`src/rtl/rom_bus_if.sv`:
```
// ROM-side bus interface for a 4-bit CPU: address capture, fetch drive over M1/M2,
// SRC/WRR/RDR handling of the 4-bit I/O port.
module rom_bus_if #(
  parameter logic [3:0] CHIP_ID = 4'h0
) (
  input  logic        clk,
  input  logic        rst_n,
  input  logic        step,
  input  logic        sync,
  input  logic        cm_rom,
  input  logic [3:0]  d_in,
  output logic [3:0]  d_out,
  output logic        d_oe,
  output logic [11:0] rom_addr,
  input  logic [7:0]  rom_data,
  input  logic [3:0]  io_in,
  output logic [3:0]  io_out
);

  typedef enum logic [3:0] {IDLE, A1, A2, A3, M1, M2, X1, X2, X3} state_t;

  localparam logic [7:0] OP_WRR = 8'hE0;
  localparam logic [7:0] OP_RDR = 8'hEA;

  state_t      state, nxt;
  logic        sel, io_sel;
  logic [3:0]  addr_lo, addr_mid;
  logic [7:0]  opcode;
  logic        d_oe_q;
  logic [3:0]  d_out_q;
  logic        sel_nxt, drv_nxt, is_src, rdr_drv;
  logic [3:0]  dout_nxt;

  always_comb begin
    nxt = state;
    if (step) begin
      if (sync) nxt = A1;
      else begin
        case (state)
          A1:      nxt = A2;
          A2:      nxt = A3;
          A3:      nxt = M1;
          M1:      nxt = M2;
          M2:      nxt = X1;
          X1:      nxt = X2;
          X2:      nxt = X3;
          default: nxt = IDLE;
        endcase
      end
    end
  end

  // Output registers are decoded from the next state; they reload every clk so
  // the fetch nibble follows rom_data once it settles after the A3 address update.
  always_comb begin
    sel_nxt  = (step && state == A3) ? (cm_rom && d_in == CHIP_ID) : sel;
    drv_nxt  = sel_nxt && (nxt == M1 || nxt == M2);
    dout_nxt = 4'h0;
    if (drv_nxt) dout_nxt = (nxt == M1) ? rom_data[7:4] : rom_data[3:0];
  end

  assign is_src  = (opcode[7:4] == 4'h2) && opcode[0];
  assign rdr_drv = (state == X2) && (opcode == OP_RDR) && io_sel;

  always_ff @(posedge clk or negedge rst_n) begin
    if (!rst_n) begin
      state    <= IDLE;
      sel      <= 1'b0;
      io_sel   <= 1'b0;
      addr_lo  <= 4'h0;
      addr_mid <= 4'h0;
      rom_addr <= 12'h000;
      opcode   <= 8'h00;
      io_out   <= 4'h0;
      d_oe_q   <= 1'b0;
      d_out_q  <= 4'h0;
    end else begin
      state   <= nxt;
      sel     <= sel_nxt;
      d_oe_q  <= drv_nxt;
      d_out_q <= dout_nxt;
      if (step) begin
        case (state)
          A1: addr_lo  <= d_in;
          A2: addr_mid <= d_in;
          A3: rom_addr <= {d_in, addr_mid, addr_lo};
          // When selected, the bus carries our own ROM nibble, i.e. rom_data.
          M1: opcode[7:4] <= sel ? rom_data[7:4] : d_in;
          M2: opcode[3:0] <= sel ? rom_data[3:0] : d_in;
          X2: begin
            if (is_src && cm_rom) io_sel <= (d_in == CHIP_ID);
            if (opcode == OP_WRR && io_sel) io_out <= d_in;
          end
          default: ;
        endcase
      end
    end
  end

  assign d_oe  = d_oe_q | rdr_drv;
  assign d_out = rdr_drv ? io_in : d_out_q;

endmodule

```
`config.mk`:
```
export PLATFORM = asap7
export DESIGN_NAME = rom_bus_if
export DESIGN_NICKNAME = d
export VERILOG_FILES = /design/src/rtl/rom_bus_if.sv
export SDC_FILE = /design/constraint.sdc
export NUM_CORES = 1
export LEC_CHECK = 0
export BUFFER_PORTS_ARGS = -buffer_cell BUFx2_ASAP7_75t_R
export CORE_ASPECT_RATIO = 1.25
export CORE_MARGIN = 2.5
export CORE_UTILIZATION = 30
export CORNER = TC
export CTS_BUF_LIST = BUFx16f_ASAP7_75t_R
export DETAILED_ROUTE_END_ITERATION = 8
export PLACE_DENSITY = 0.54
export SLEW_MARGIN = 0
export SYNTH_ARGS = -nofsm -noshare
export SYNTH_HDL_FRONTEND = slang
export SYNTH_SLANG_ARGS = --single-unit
export TNS_END_PERCENT = 5
```
`constraint.sdc`:
```
# times in ps, capacitances in fF
create_clock -name clk -period 258 [get_ports clk]
set_input_delay 51.6 -clock clk [delete_from_list [all_inputs] [get_ports clk]]
set_output_delay 51.6 -clock clk [all_outputs]
set_load 1 [all_outputs]
```
Word-level counts from Yosys, hierarchy flattened
Cells that the tools add are included.
Storage, ports and cells
  output and inout port bits: 21
  register bits: 43
  input bits: 21
  logic and storage cells: 50
Operators by class
  multiplexer cells: 9
  equality and inequality tests: 12
  bitwise logic cells: 1
  reduce and logical (&&, ||, !) cells: 17
Operators with widths (count)
  4-bit 2-to-1 mux: 7
  4-bit case mux with 7 select lines: 1
  4-bit by 3-bit == test with 1-bit output, second input constant: 6
  8-bit == test, second input constant: 2
  4-bit by 2-bit == test with 1-bit output, second input constant: 3
  2-bit AND reduction: 5
  1-bit logical AND: 8
  3-bit AND reduction: 2
  4-bit by 1-bit == test with 1-bit output, second input constant: 1
  4-bit zero test: 1
  1-bit logical OR: 1
  1-bit 2-to-1 mux: 1
  1-bit OR: 1

Longest topological paths before layout
Gate-level depths: netlist of run 1.
  word-level depth: 8
  mapped depth: 7
  depth with buffers taken out: 4

Least setup slack after synthesis of run 1
Ideal clock, no wire load.
  path kind: register -> output
  start: reg state[1]
  end: out d_out[1]
  data arrival time: 212.8 ps
  cell stages (with the launch flop): 7
  setup slack: -6.4 ps
  path buffers: 2
  data required time: 206.4 ps
  cell sequence: DFFASRHQNx1 -> BUFx4f -> NOR2x1 -> BUFx3 -> AND3x1 -> NAND3x1 -> AO21x1
Between the ends
  cells in the longest elaborated chain, start to end: 4
RTL lines
  start, declared: line 25  | state_t state, nxt;
  start signal, assigned: line 78  | state <= nxt;
  4-bit by 3-bit == test with 1-bit output: line 63  | assign rdr_drv = (state == X2) && (opcode == OP_RDR) && io_sel;
  1-bit logical AND (2 in series): line 63
  4-bit 2-to-1 mux: line 101  | assign d_out = rdr_drv ? io_in : d_out_q;
  end, declared: line 12  | output logic [3:0] d_out,
No other way between the ends.

Worst setup path after layout of run 1
  start: reg opcode[7]
  end: out d_out[1]
Between the ends
  cells in the longest elaborated chain, start to end: 4
RTL lines
  start, declared: line 28  | logic [7:0] opcode;
  start signal, assigned: line 88  | M1: opcode[7:4] <= sel ? rom_data[7:4] : d_in;
  8-bit == test: line 63
  1-bit logical AND (2 in series): line 63
  4-bit 2-to-1 mux: line 101
No other way between the ends.

==> results of run 1 <==
[path summary, 6_finish.rpt]
path,depth (start not counted),startpoint,to
setup reg to reg,6,state[2]$_DFF_PN0_,d_out_q[1]$_DFF_PN0_
hold reg to reg,1,rom_addr[5]$_DFFE_PN0P_,rom_addr[5]$_DFFE_PN0P_
hold / removal,1,rst_n,rom_addr[11]$_DFFE_PN0P_
setup / recovery,5,opcode[7]$_DFFE_PN0P_,d_out[1]
max in group asynchronous,1,rst_n,io_sel$_DFFE_PN0P_
min in group clk,3,step,state[2]$_DFF_PN0_
[layout by cell type (no fill, tap or decap), drive strengths merged, types with 2 or more instances in the layout]
cell       Yosys  layout
OR3            3       3
NAND2         15      15
OAI21          5       5
INV           44      45
AND3          18      18
NOR2          12      12
AND4          14      14
NAND3          2       2
DFFASRHQN     43      43
AND2           6       6
OA211          5       5
AND5           5       5
OR4            2       2
BUF           14      75
AO21          21      21
AOI21         21      21
OA21           5       5
OR2            5       5
TIEHI          1      43
[flip-flops by register name, summed over array words and instances, names as in the netlist]
| name | flops |
|---|---|
| io_out | 4 |
| rom_addr | 12 |
| opcode | 8 |
| addr_mid | 4 |
| d_oe_q | 1 |
| sel | 1 |
| d_out_q | 4 |
| addr_lo | 4 |
| io_sel | 1 |
| state | 4 |
[cells by family (layout without fill, tap and decap cells)]
kind of cell | count (synthesis) | after routing | synth area share (%)
simple gates | 82 | 82 | 23.42
compound gates | 59 | 59 | 18.57
buf+inv | 58 | 120 | 9.481
flops | 43 | 43 | 48.40
other cells | 1 | 43 | 0.1299
[repair_timing]
action,4_1_cts,5_1_grt
setup buffers,0,4
resized for setup,5,5
pin swaps,6,4
gates cloned,0,0
setup endpoints to repair,5,5
[power by group]
part / internal, W / leakage, nW / switching, W / total, W
Combinational: 0.000161 / 21.9 / 0.000153 / 0.000314
Sequential: 0.000291 / 7.60 / 0.0000523 / 0.000343
Clock: 0.000134 / 2.58 / 0.0000732 / 0.000208
Total: 0.000587 / 32.1 / 0.000279 / 0.000865
[stage by stage]
stage	instances	power (W)	cell area, um2	utilization, %	hold slack (ps)
after floorplan	285	0.0005593	35.76	-	30.44
after global routing	433	0.0009018	44.32	40.63	48.47
after detailed placement	423	0.0006574	42.18	38.67	58.39
after global placement	423	0.0006551	42.18	38.67	58.09
after CTS	429	0.0008669	43.90	40.24	47.52
final	433	0.0008653	44.32	40.63	45.92
[metal layers]
metal	share of wire (%)	vias up	global-route usage [%]	wire, um
M1	-	973	-	-
M2	36	1325	7.553	274
M3	52	94	8.163	393
M4	6.3	33	1.238	48
M5	5.4	0	1.653	41
M6	0	0	0	0
M7	0	-	0	0
[cell type report]
cell class,instances,area [um2]
Tie cell,43,1.881
Clock buffer,5,1.604
Timing Repair Buffer,70,5.584
Sequential cell,43,16.30
Inverter,44,1.925
Multi-Input combinational cell,141,14.48
Clock inverter,1,0.04374
Fill cell,596,64.76
Tap cell,86,2.508
[critical path: cells and delay by family, from the launching register on]
kind	cells	cell delay (ps)
flops	1	62
compound gates	1	17
simple gates	3	101
buf+inv	1	17
==> impl_metrics.tcl, run 1 <==
set metrics [dict create \
    status "finished, violations left" \
    violations "negative setup slack" \
    first_pass_iters 3 \
    worstMarginPinSlew_ps 191.8 \
    synth-seq-cells 43 \
    grt_start_max_net_pins 44 \
    fin_nets 369 \
    cp_slowest_cell "DFFASRHQNx1" \
    slew_headroom_pct 40.05 \
    ys_warn_count 1 \
    skew_ps 2.313 \
    maxSlewViolCount 0 \
    powerDensity_nw_per_um2 19520 \
    die_w_um 14.48 \
    synth_most_common_cell "INVx1" \
    drt-initial-drc-count 42 \
    clock_latency_ps 40 \
    syn_inst 243 \
    fin_crit_sh_pct 112.3 \
    yosys.area.top_type_share_pct 48.40 \
    synth.avg_cell_area_um2 0.1386 \
    synth_area_leaders "DFFASRHQNx1, AOI21x1, INVx1" \
    place_congestion 0.5364 \
    grt_remaining_overflow 0 \
    ir_worst_vdd_mv 7.291 \
    critPathArrivalTime_ps 238 \
    first_global_vias 2319 \
    port_buffers 41 \
    totalWireLength_um 758 \
    htreeDepth 2 \
    tritoncts "done" \
    grt_use_total_pct 3.843 \
    num_vias 2425 \
    wl_per_cell_um 1.751 \
    cts_hold_buffers 0 \
    cts_buffers 5 \
    fin_setup_tns_ps -138.8 \
    post-route-min-period_ps 289.7 \
    synthFlopType "DFFASRHQNx1" \
    required_ps 206 \
    crit_fanout 6 \
    grt_pass1_wl_mm 1.199 \
    cp-end-kind "output port" \
    root_buffer "BUFx16f" \
    area_growth_pct 31.60 \
    dp_slack_ps -0.1074 \
    synth_area_um2 33.68 \
    core_um2 109.1 \
    drc_errors 0 \
    hp-class "in2async" \
    max_freq_ghz 3.452 \
    path_clk_slew_ps 10 \
    start_util_pct 30.87 \
    setup_violations 5 \
    ys_seq_area_share_pct 48.40 \
    die_area_um2 243.8 \
    rows 43 \
    fin_ws_ps -31.72 \
    leakage_nw 32.12 \
    synthTopCellsByCount "INVx1, DFFASRHQNx1, AO21x1, AOI21x1, AND3x1" \
    yosysUniqueCellTypes 26 \
    finalHoldViolCount 0 \
    clockBufferDepth 2 \
    layout-drive-gt1-share_pct 31.12 \
    avgViaCountPerCell 5.600 \
    final_antenna_net_count 0 \
    hpwl_um 608.5 \
    yosysTopAreaCell "DFFASRHQNx1" \
    start_kind "register" \
    dieHeight_um 16.85 \
    rsz0062_at_grt "yes" \
    reg2reg_slack_ps 4 \
    maxCapViolCount 0 \
    antenna_cells 0 \
    slowest_delay_ps 62 \
    path_cells "NOR2x1 > AND4x2 > AND4x1 > AO21x1 > BUFx3" \
    clkSinkCount 43 \
    critPathKind "reg2out" \
    async_reset_ff_share_pct 100.0 \
    ios 42 \
]
Note: power is estimated with default switching activity, not from simulation.
==> run 2, diff against run 1 <==
CORE_ASPECT_RATIO = 2   (was 1.25)
==> run 2 against run 1 <==
  * The flow still finishes with violations (negative setup slack)
  * Largest cell class unchanged
  * Routed wire length up 8.7%
  * Highest routed layer unchanged
  * First-iteration DRC count down 2.4%
  * Fmax down 2.2%
  * Worst hold slack worse by 25 ps
  * Critical endpoint is now d_out[2]
  * Die area up 2.4%
==> impl_metrics.tcl, run 2 (synthesis gave the netlist of run 1 again) <==
set metrics [dict create \
    hp-class "in2async" \
    final_antenna_net_count 0 \
    fin_nets 365 \
    start_kind "register" \
    htreeDepth 2 \
    grt_use_total_pct 4.101 \
    finalNonFillerCells 453 \
    layout-drive-gt1-share_pct 31.01 \
    max_freq_ghz 3.375 \
    setup_violations 5 \
    status "finished, violations left" \
    skew_ps 2.867 \
    power_w 0.0008774 \
    die_area_um2 249.6 \
    critPathArrivalTime_ps 245 \
    grt_remaining_overflow 0 \
    leakage_nw 31.72 \
    num_vias 2438 \
    avgViaCountPerCell 5.382 \
    required_ps 206 \
    totalWireLength_um 824 \
    holdWs_ps 20.94 \
    antenna_cells 0 \
    placedCellCount 445 \
    cp-end-kind "output port" \
    n_fill_cell 606 \
    crit_fanout 6 \
    drc_errors 0 \
    post-route-min-period_ps 296.3 \
    rows 54 \
    reg2reg_slack_ps 6 \
    first_global_vias 2397 \
    reg.largest.list "rom_addr: 12 flops, opcode: 8 flops" \
    area_growth_pct 33.25 \
    ios 42 \
    first_pass_iters 3 \
    fin_ws_ps -38.27 \
    finalHoldViolCount 0 \
    core_um2 108.7 \
    grt_start_max_net_pins 27 \
    reg2reg_from "state[2]$_DFF_PN0_" \
    rsz0062_at_grt "yes" \
    dp_slack_ps -5.057 \
    drt-initial-drc-count 41 \
    dieHeight_um 19.98 \
    reg2reg_depth 5 \
    port_buffers 41 \
    maxSlewViolCount 0 \
    fin_crit_sh_pct 114.8 \
    violations "negative setup slack" \
    clock_latency_ps 41 \
    start_util_pct 31.00 \
    wl_per_cell_um 1.819 \
    largest_reg_flops 12 \
    multiInputGateArea_um2 14.46 \
    hpwl_um 693.5 \
    maxCapViolCount 0 \
    worstSetupStartpoint "opcode[7]$_DFFE_PN0P_" \
    critPathKind "reg2out" \
    place_congestion 0.5176 \
    clkSinkCount 43 \
    ir_worst_vdd_mv 4.855 \
    die_w_um 12.49 \
    layout.area.seq_um2 16.30 \
    cts_buffers 5 \
    reg2reg_to "d_out_q[0]$_DFF_PN0_" \
    crit_end "d_out[2]" \
    powerDensity_nw_per_um2 19550 \
    layout_common_cells "INVx1, DFFASRHQNx1, TIEHIx1, BUFx2, BUFx3" \
    largest_register "rom_addr" \
    grt_pass1_wl_mm 1.264 \
    path_clk_slew_ps 11 \
    root_buffer "BUFx16f" \
    finalInstanceArea_um2 44.88 \
    slew_headroom_pct 74.13 \
    clockBufferDepth 2 \
    tritoncts "done" \
    worstMarginPinSlew_ps 82.79 \
    placed_area_um2 42.94 \
]
==> run 2: metal layers <==
metal  part of all wire, %  vias up  GRT usage [%]  wire length [um]
M7                       0        -              0                 0
M5                     4.9        0          1.903                40
M4                     7.9       29          1.500                65
M3                      58       99          9.616               475
M2                      29     1342          6.609               243
M6                       0        0              0                 0
M1                       -      968              -                 -
==> run 2: power breakdown <==
part / internal, W / total, W / switching (W)
Sequential: 0.000291 / 0.000342 / 0.0000514
Clock: 0.000137 / 0.000216 / 0.0000789
Combinational: 0.000162 / 0.000319 / 0.000158
Total: 0.000589 / 0.000877 / 0.000288
==> run 2: layout make-up <==
cell class / instances / area share, %
Inverter: 44 / 4.321
Sequential cell: 43 / 36.32
Clock inverter: 3 / 0.4224
Tie cell: 43 / 4.191
Clock buffer: 5 / 3.574
Multi-Input combinational cell: 141 / 32.23
Tap cell: 108 / 7.018
Timing Repair Buffer: 66 / 11.92
==> run 2: worst min-delay path by stage <==
stage,slack [ps],end,cells after the start,startpoint
3_5_place_dp,58,rom_addr[0]$_DFFE_PN0P_,1,rom_addr[0]$_DFFE_PN0P_
4_1_cts,20,rom_addr[8]$_DFFE_PN0P_,1,rst_n
6_report,21,rom_addr[8]$_DFFE_PN0P_,1,rst_n
5_1_grt,21,rom_addr[10]$_DFFE_PN0P_,1,rst_n
3_3_place_gp,58,rom_addr[7]$_DFFE_PN0P_,1,rom_addr[7]$_DFFE_PN0P_
2_1_floorplan,30,addr_lo[0]$_DFFE_PN0P_,0,rst_n
==> run 2: worst max-delay path: stages (launching register included) <==
cell	delay, ps
DFFASRHQNx1	63
NOR2x1	15
AND4x2	51
AND4x1	39
AOI21x1	13
BUFx3	21
==> run 2: through the flow <==
stage	setup TNS [ps]	utilization, %
global placement	-17.04	39.52
global route	-210.0	41.30
detailed placement	-18.42	39.52
CTS	-177.7	41.26
finish	-171.7	41.30
floorplan	0	-
==> run 2: timing repair <==
item                                    CTS  global route
hold buffers                              0             0
cloned                                    0             0
resized for setup                         7             2
pin swaps                                 5             1
endpoints found under the setup margin    5            10
setup buffers                             0             0
==> run 3, diff against run 2 <==
PLACE_DENSITY = 0.53   (was 0.54)
clock period = 290 ps   (was 258 ps; I/O delays follow)
==> run 3 against run 2 <==
  * The run still ends with negative setup slack unresolved
  * Largest power group unchanged
  * Critical path depth unchanged
  * Via count down 1.3%
  * Worst hold slack better by 26 ps
  * Clock power down 11%
  * Flip-flop and latch count unchanged
  * Register-to-register slack better by 17 ps
  * Non-clock buffer count down 6
  * Power down 12%
==> impl_metrics.tcl, run 3 (synthesis gave the netlist of run 1 again) <==
set metrics [dict create \
    status "finished, violations left" \
    violations "negative setup slack" \
    die_w_um 12.49 \
    root_buffer "BUFx16f" \
    finalNonFillerCells 447 \
    holdWs_ps 47.40 \
    die_area_um2 249.6 \
    crit_fanout 6 \
    grt_busiest_layer "M3" \
    placedCellCount 437 \
    n_fill_cell 600 \
    port_buffers 41 \
    fin_ws_ps -10.17 \
    wl_per_cell_um 1.870 \
    largest_reg_flops 12 \
    start_kind "register" \
    final_common_cell "INVx1" \
    layout_common_cells "INVx1, DFFASRHQNx1, TIEHIx1, BUFx2" \
    cts_hold_buffers 0 \
    fin_nets 359 \
    reg.largest.list "rom_addr: 12 flops, opcode: 8 flops" \
    slowest_delay_ps 62 \
    grt_pass1_wl_mm 1.276 \
    leakage_nw 30.51 \
    setup_violations 4 \
    multiInputGateArea_um2 14.42 \
    drc_errors 0 \
    path_clk_slew_ps 11 \
    grt_remaining_overflow 0 \
    skew_ps 2.562 \
    m2_usage_pct 6.576 \
    antenna_cells 0 \
    first_pass_iters 2 \
    grt_util_m3_pct 9.593 \
    fin_crit_sh_pct 103.5 \
    dieHeight_um 19.98 \
    tritoncts "done" \
    use_m4_pct 1.663 \
    maxSlewViolCount 0 \
    max_freq_ghz 3.331 \
    dp_slack_ps 24.89 \
    first_global_vias 2371 \
    powerDensity_nw_per_um2 17410 \
    hp-class "in2async" \
    final_antenna_net_count 0 \
    post-route-min-period_ps 300.2 \
    slew_headroom_pct 54.57 \
    htreeDepth 2 \
    grt_start_max_net_pins 44 \
    finalHoldViolCount 0 \
    totalWireLength_um 836 \
    drt-initial-drc-count 32 \
    cp-end-kind "output port" \
    num_vias 2407 \
    clkSinkCount 43 \
    clock_latency_ps 41 \
    worstMarginPinSlew_ps 145.4 \
    maxCapViolCount 0 \
    placed_area_um2 41.87 \
    start_util_pct 31.00 \
    avgViaCountPerCell 5.385 \
    rows 54 \
    critPathArrivalTime_ps 242 \
    largest_register "rom_addr" \
    layout.area.seq_um2 16.30 \
    required_ps 232 \
    finalInstanceArea_um2 44.16 \
    critPathKind "reg2out" \
    place_congestion 0.5273 \
    core_um2 108.7 \
    cp_slowest_cell "DFFASRHQNx1" \
    clockBufferDepth 2 \
    ir_worst_vdd_mv 3.851 \
    rsz0062_at_grt "yes" \
    cts_buffers 5 \
    layout-drive-gt1-share_pct 28.61 \
    area_growth_pct 31.12 \
    grt_use_total_pct 4.142 \
    hpwl_um 698.4 \
    ios 42 \
    path_cells "NOR2x1 > AND4x2 > AND4x1 > AOI21x1 > BUFx3" \
]
[run 3: cell types whose count changed in the layout (fill, tap and decap cells not counted), sizes merged]
cell,previous run,this run
BUF,71,65
[run 3: cell type report]
class / instances / share of cell area (%)
timing repair buffer: 60 / 10.60
tap: 108 / 7.131
tie: 43 / 4.259
clock inverter: 3 / 0.4292
inverter: 44 / 4.391
multi-input combinational: 141 / 32.65
sequential: 43 / 36.91
clock buffer: 5 / 3.632
[run 3: metrics by stage]
step,utilization [%],total power (W),setup TNS [ps]
2_1_floorplan,-,0.0004957,0
3_3_place_gp,38.54,0.0005714,0
3_5_place_dp,38.54,0.0005742,0
4_1_cts,40.55,0.0007741,-45.54
5_1_grt,40.65,0.0007972,-78.32
6_report,40.65,0.0007687,-37.74
[run 3: where the power goes]
| part | internal, W | switching [W] |
|---|---|---|
| Clock | 0.000122 | 0.0000701 |
| Combinational | 0.000132 | 0.000133 |
| Sequential | 0.000259 | 0.0000528 |
| Total | 0.000513 | 0.000256 |
[run 3: routing by layer]
layer	share of wire [%]	vias up	wire [um]
M2	30	1334	248
M6	0	0	0
M4	8.0	28	67
M7	0	-	0
M5	5.5	0	46
M1	-	955	-
M3	57	90	475
[run 3: path summary, 6_finish.rpt]
check / cells after the start / start / slack (ps) / to
hold / removal: 2 / rst_n / 47 / io_out[2]$_DFFE_PN0P_
min in group clk: 1 / rom_addr[4]$_DFFE_PN0P_ / 58 / rom_addr[4]$_DFFE_PN0P_
hold reg to reg: 1 / rom_addr[4]$_DFFE_PN0P_ / 58 / rom_addr[4]$_DFFE_PN0P_
setup reg to reg: 5 / state[2]$_DFF_PN0_ / 23 / d_out_q[2]$_DFF_PN0_
setup / recovery: 5 / opcode[7]$_DFFE_PN0P_ / -10 / d_out[2]
max in group asynchronous: 2 / rst_n / 203 / rom_addr[8]$_DFFE_PN0P_
[run 3: timing repair]
item                       4_1_cts  5_1_grt
setup endpoints to repair        5        5
gates resized for setup          7        1
setup buffers                    2        0
pin swaps                        5        1
[run 3: worst max-delay path: cells and delay by family, from the launching register on]
family	cells	cell delay (ps)
DFF	1	62
buffers and inverters	1	21
and+or+nand+nor	3	104
AOI/OAI and AO/OA	1	13
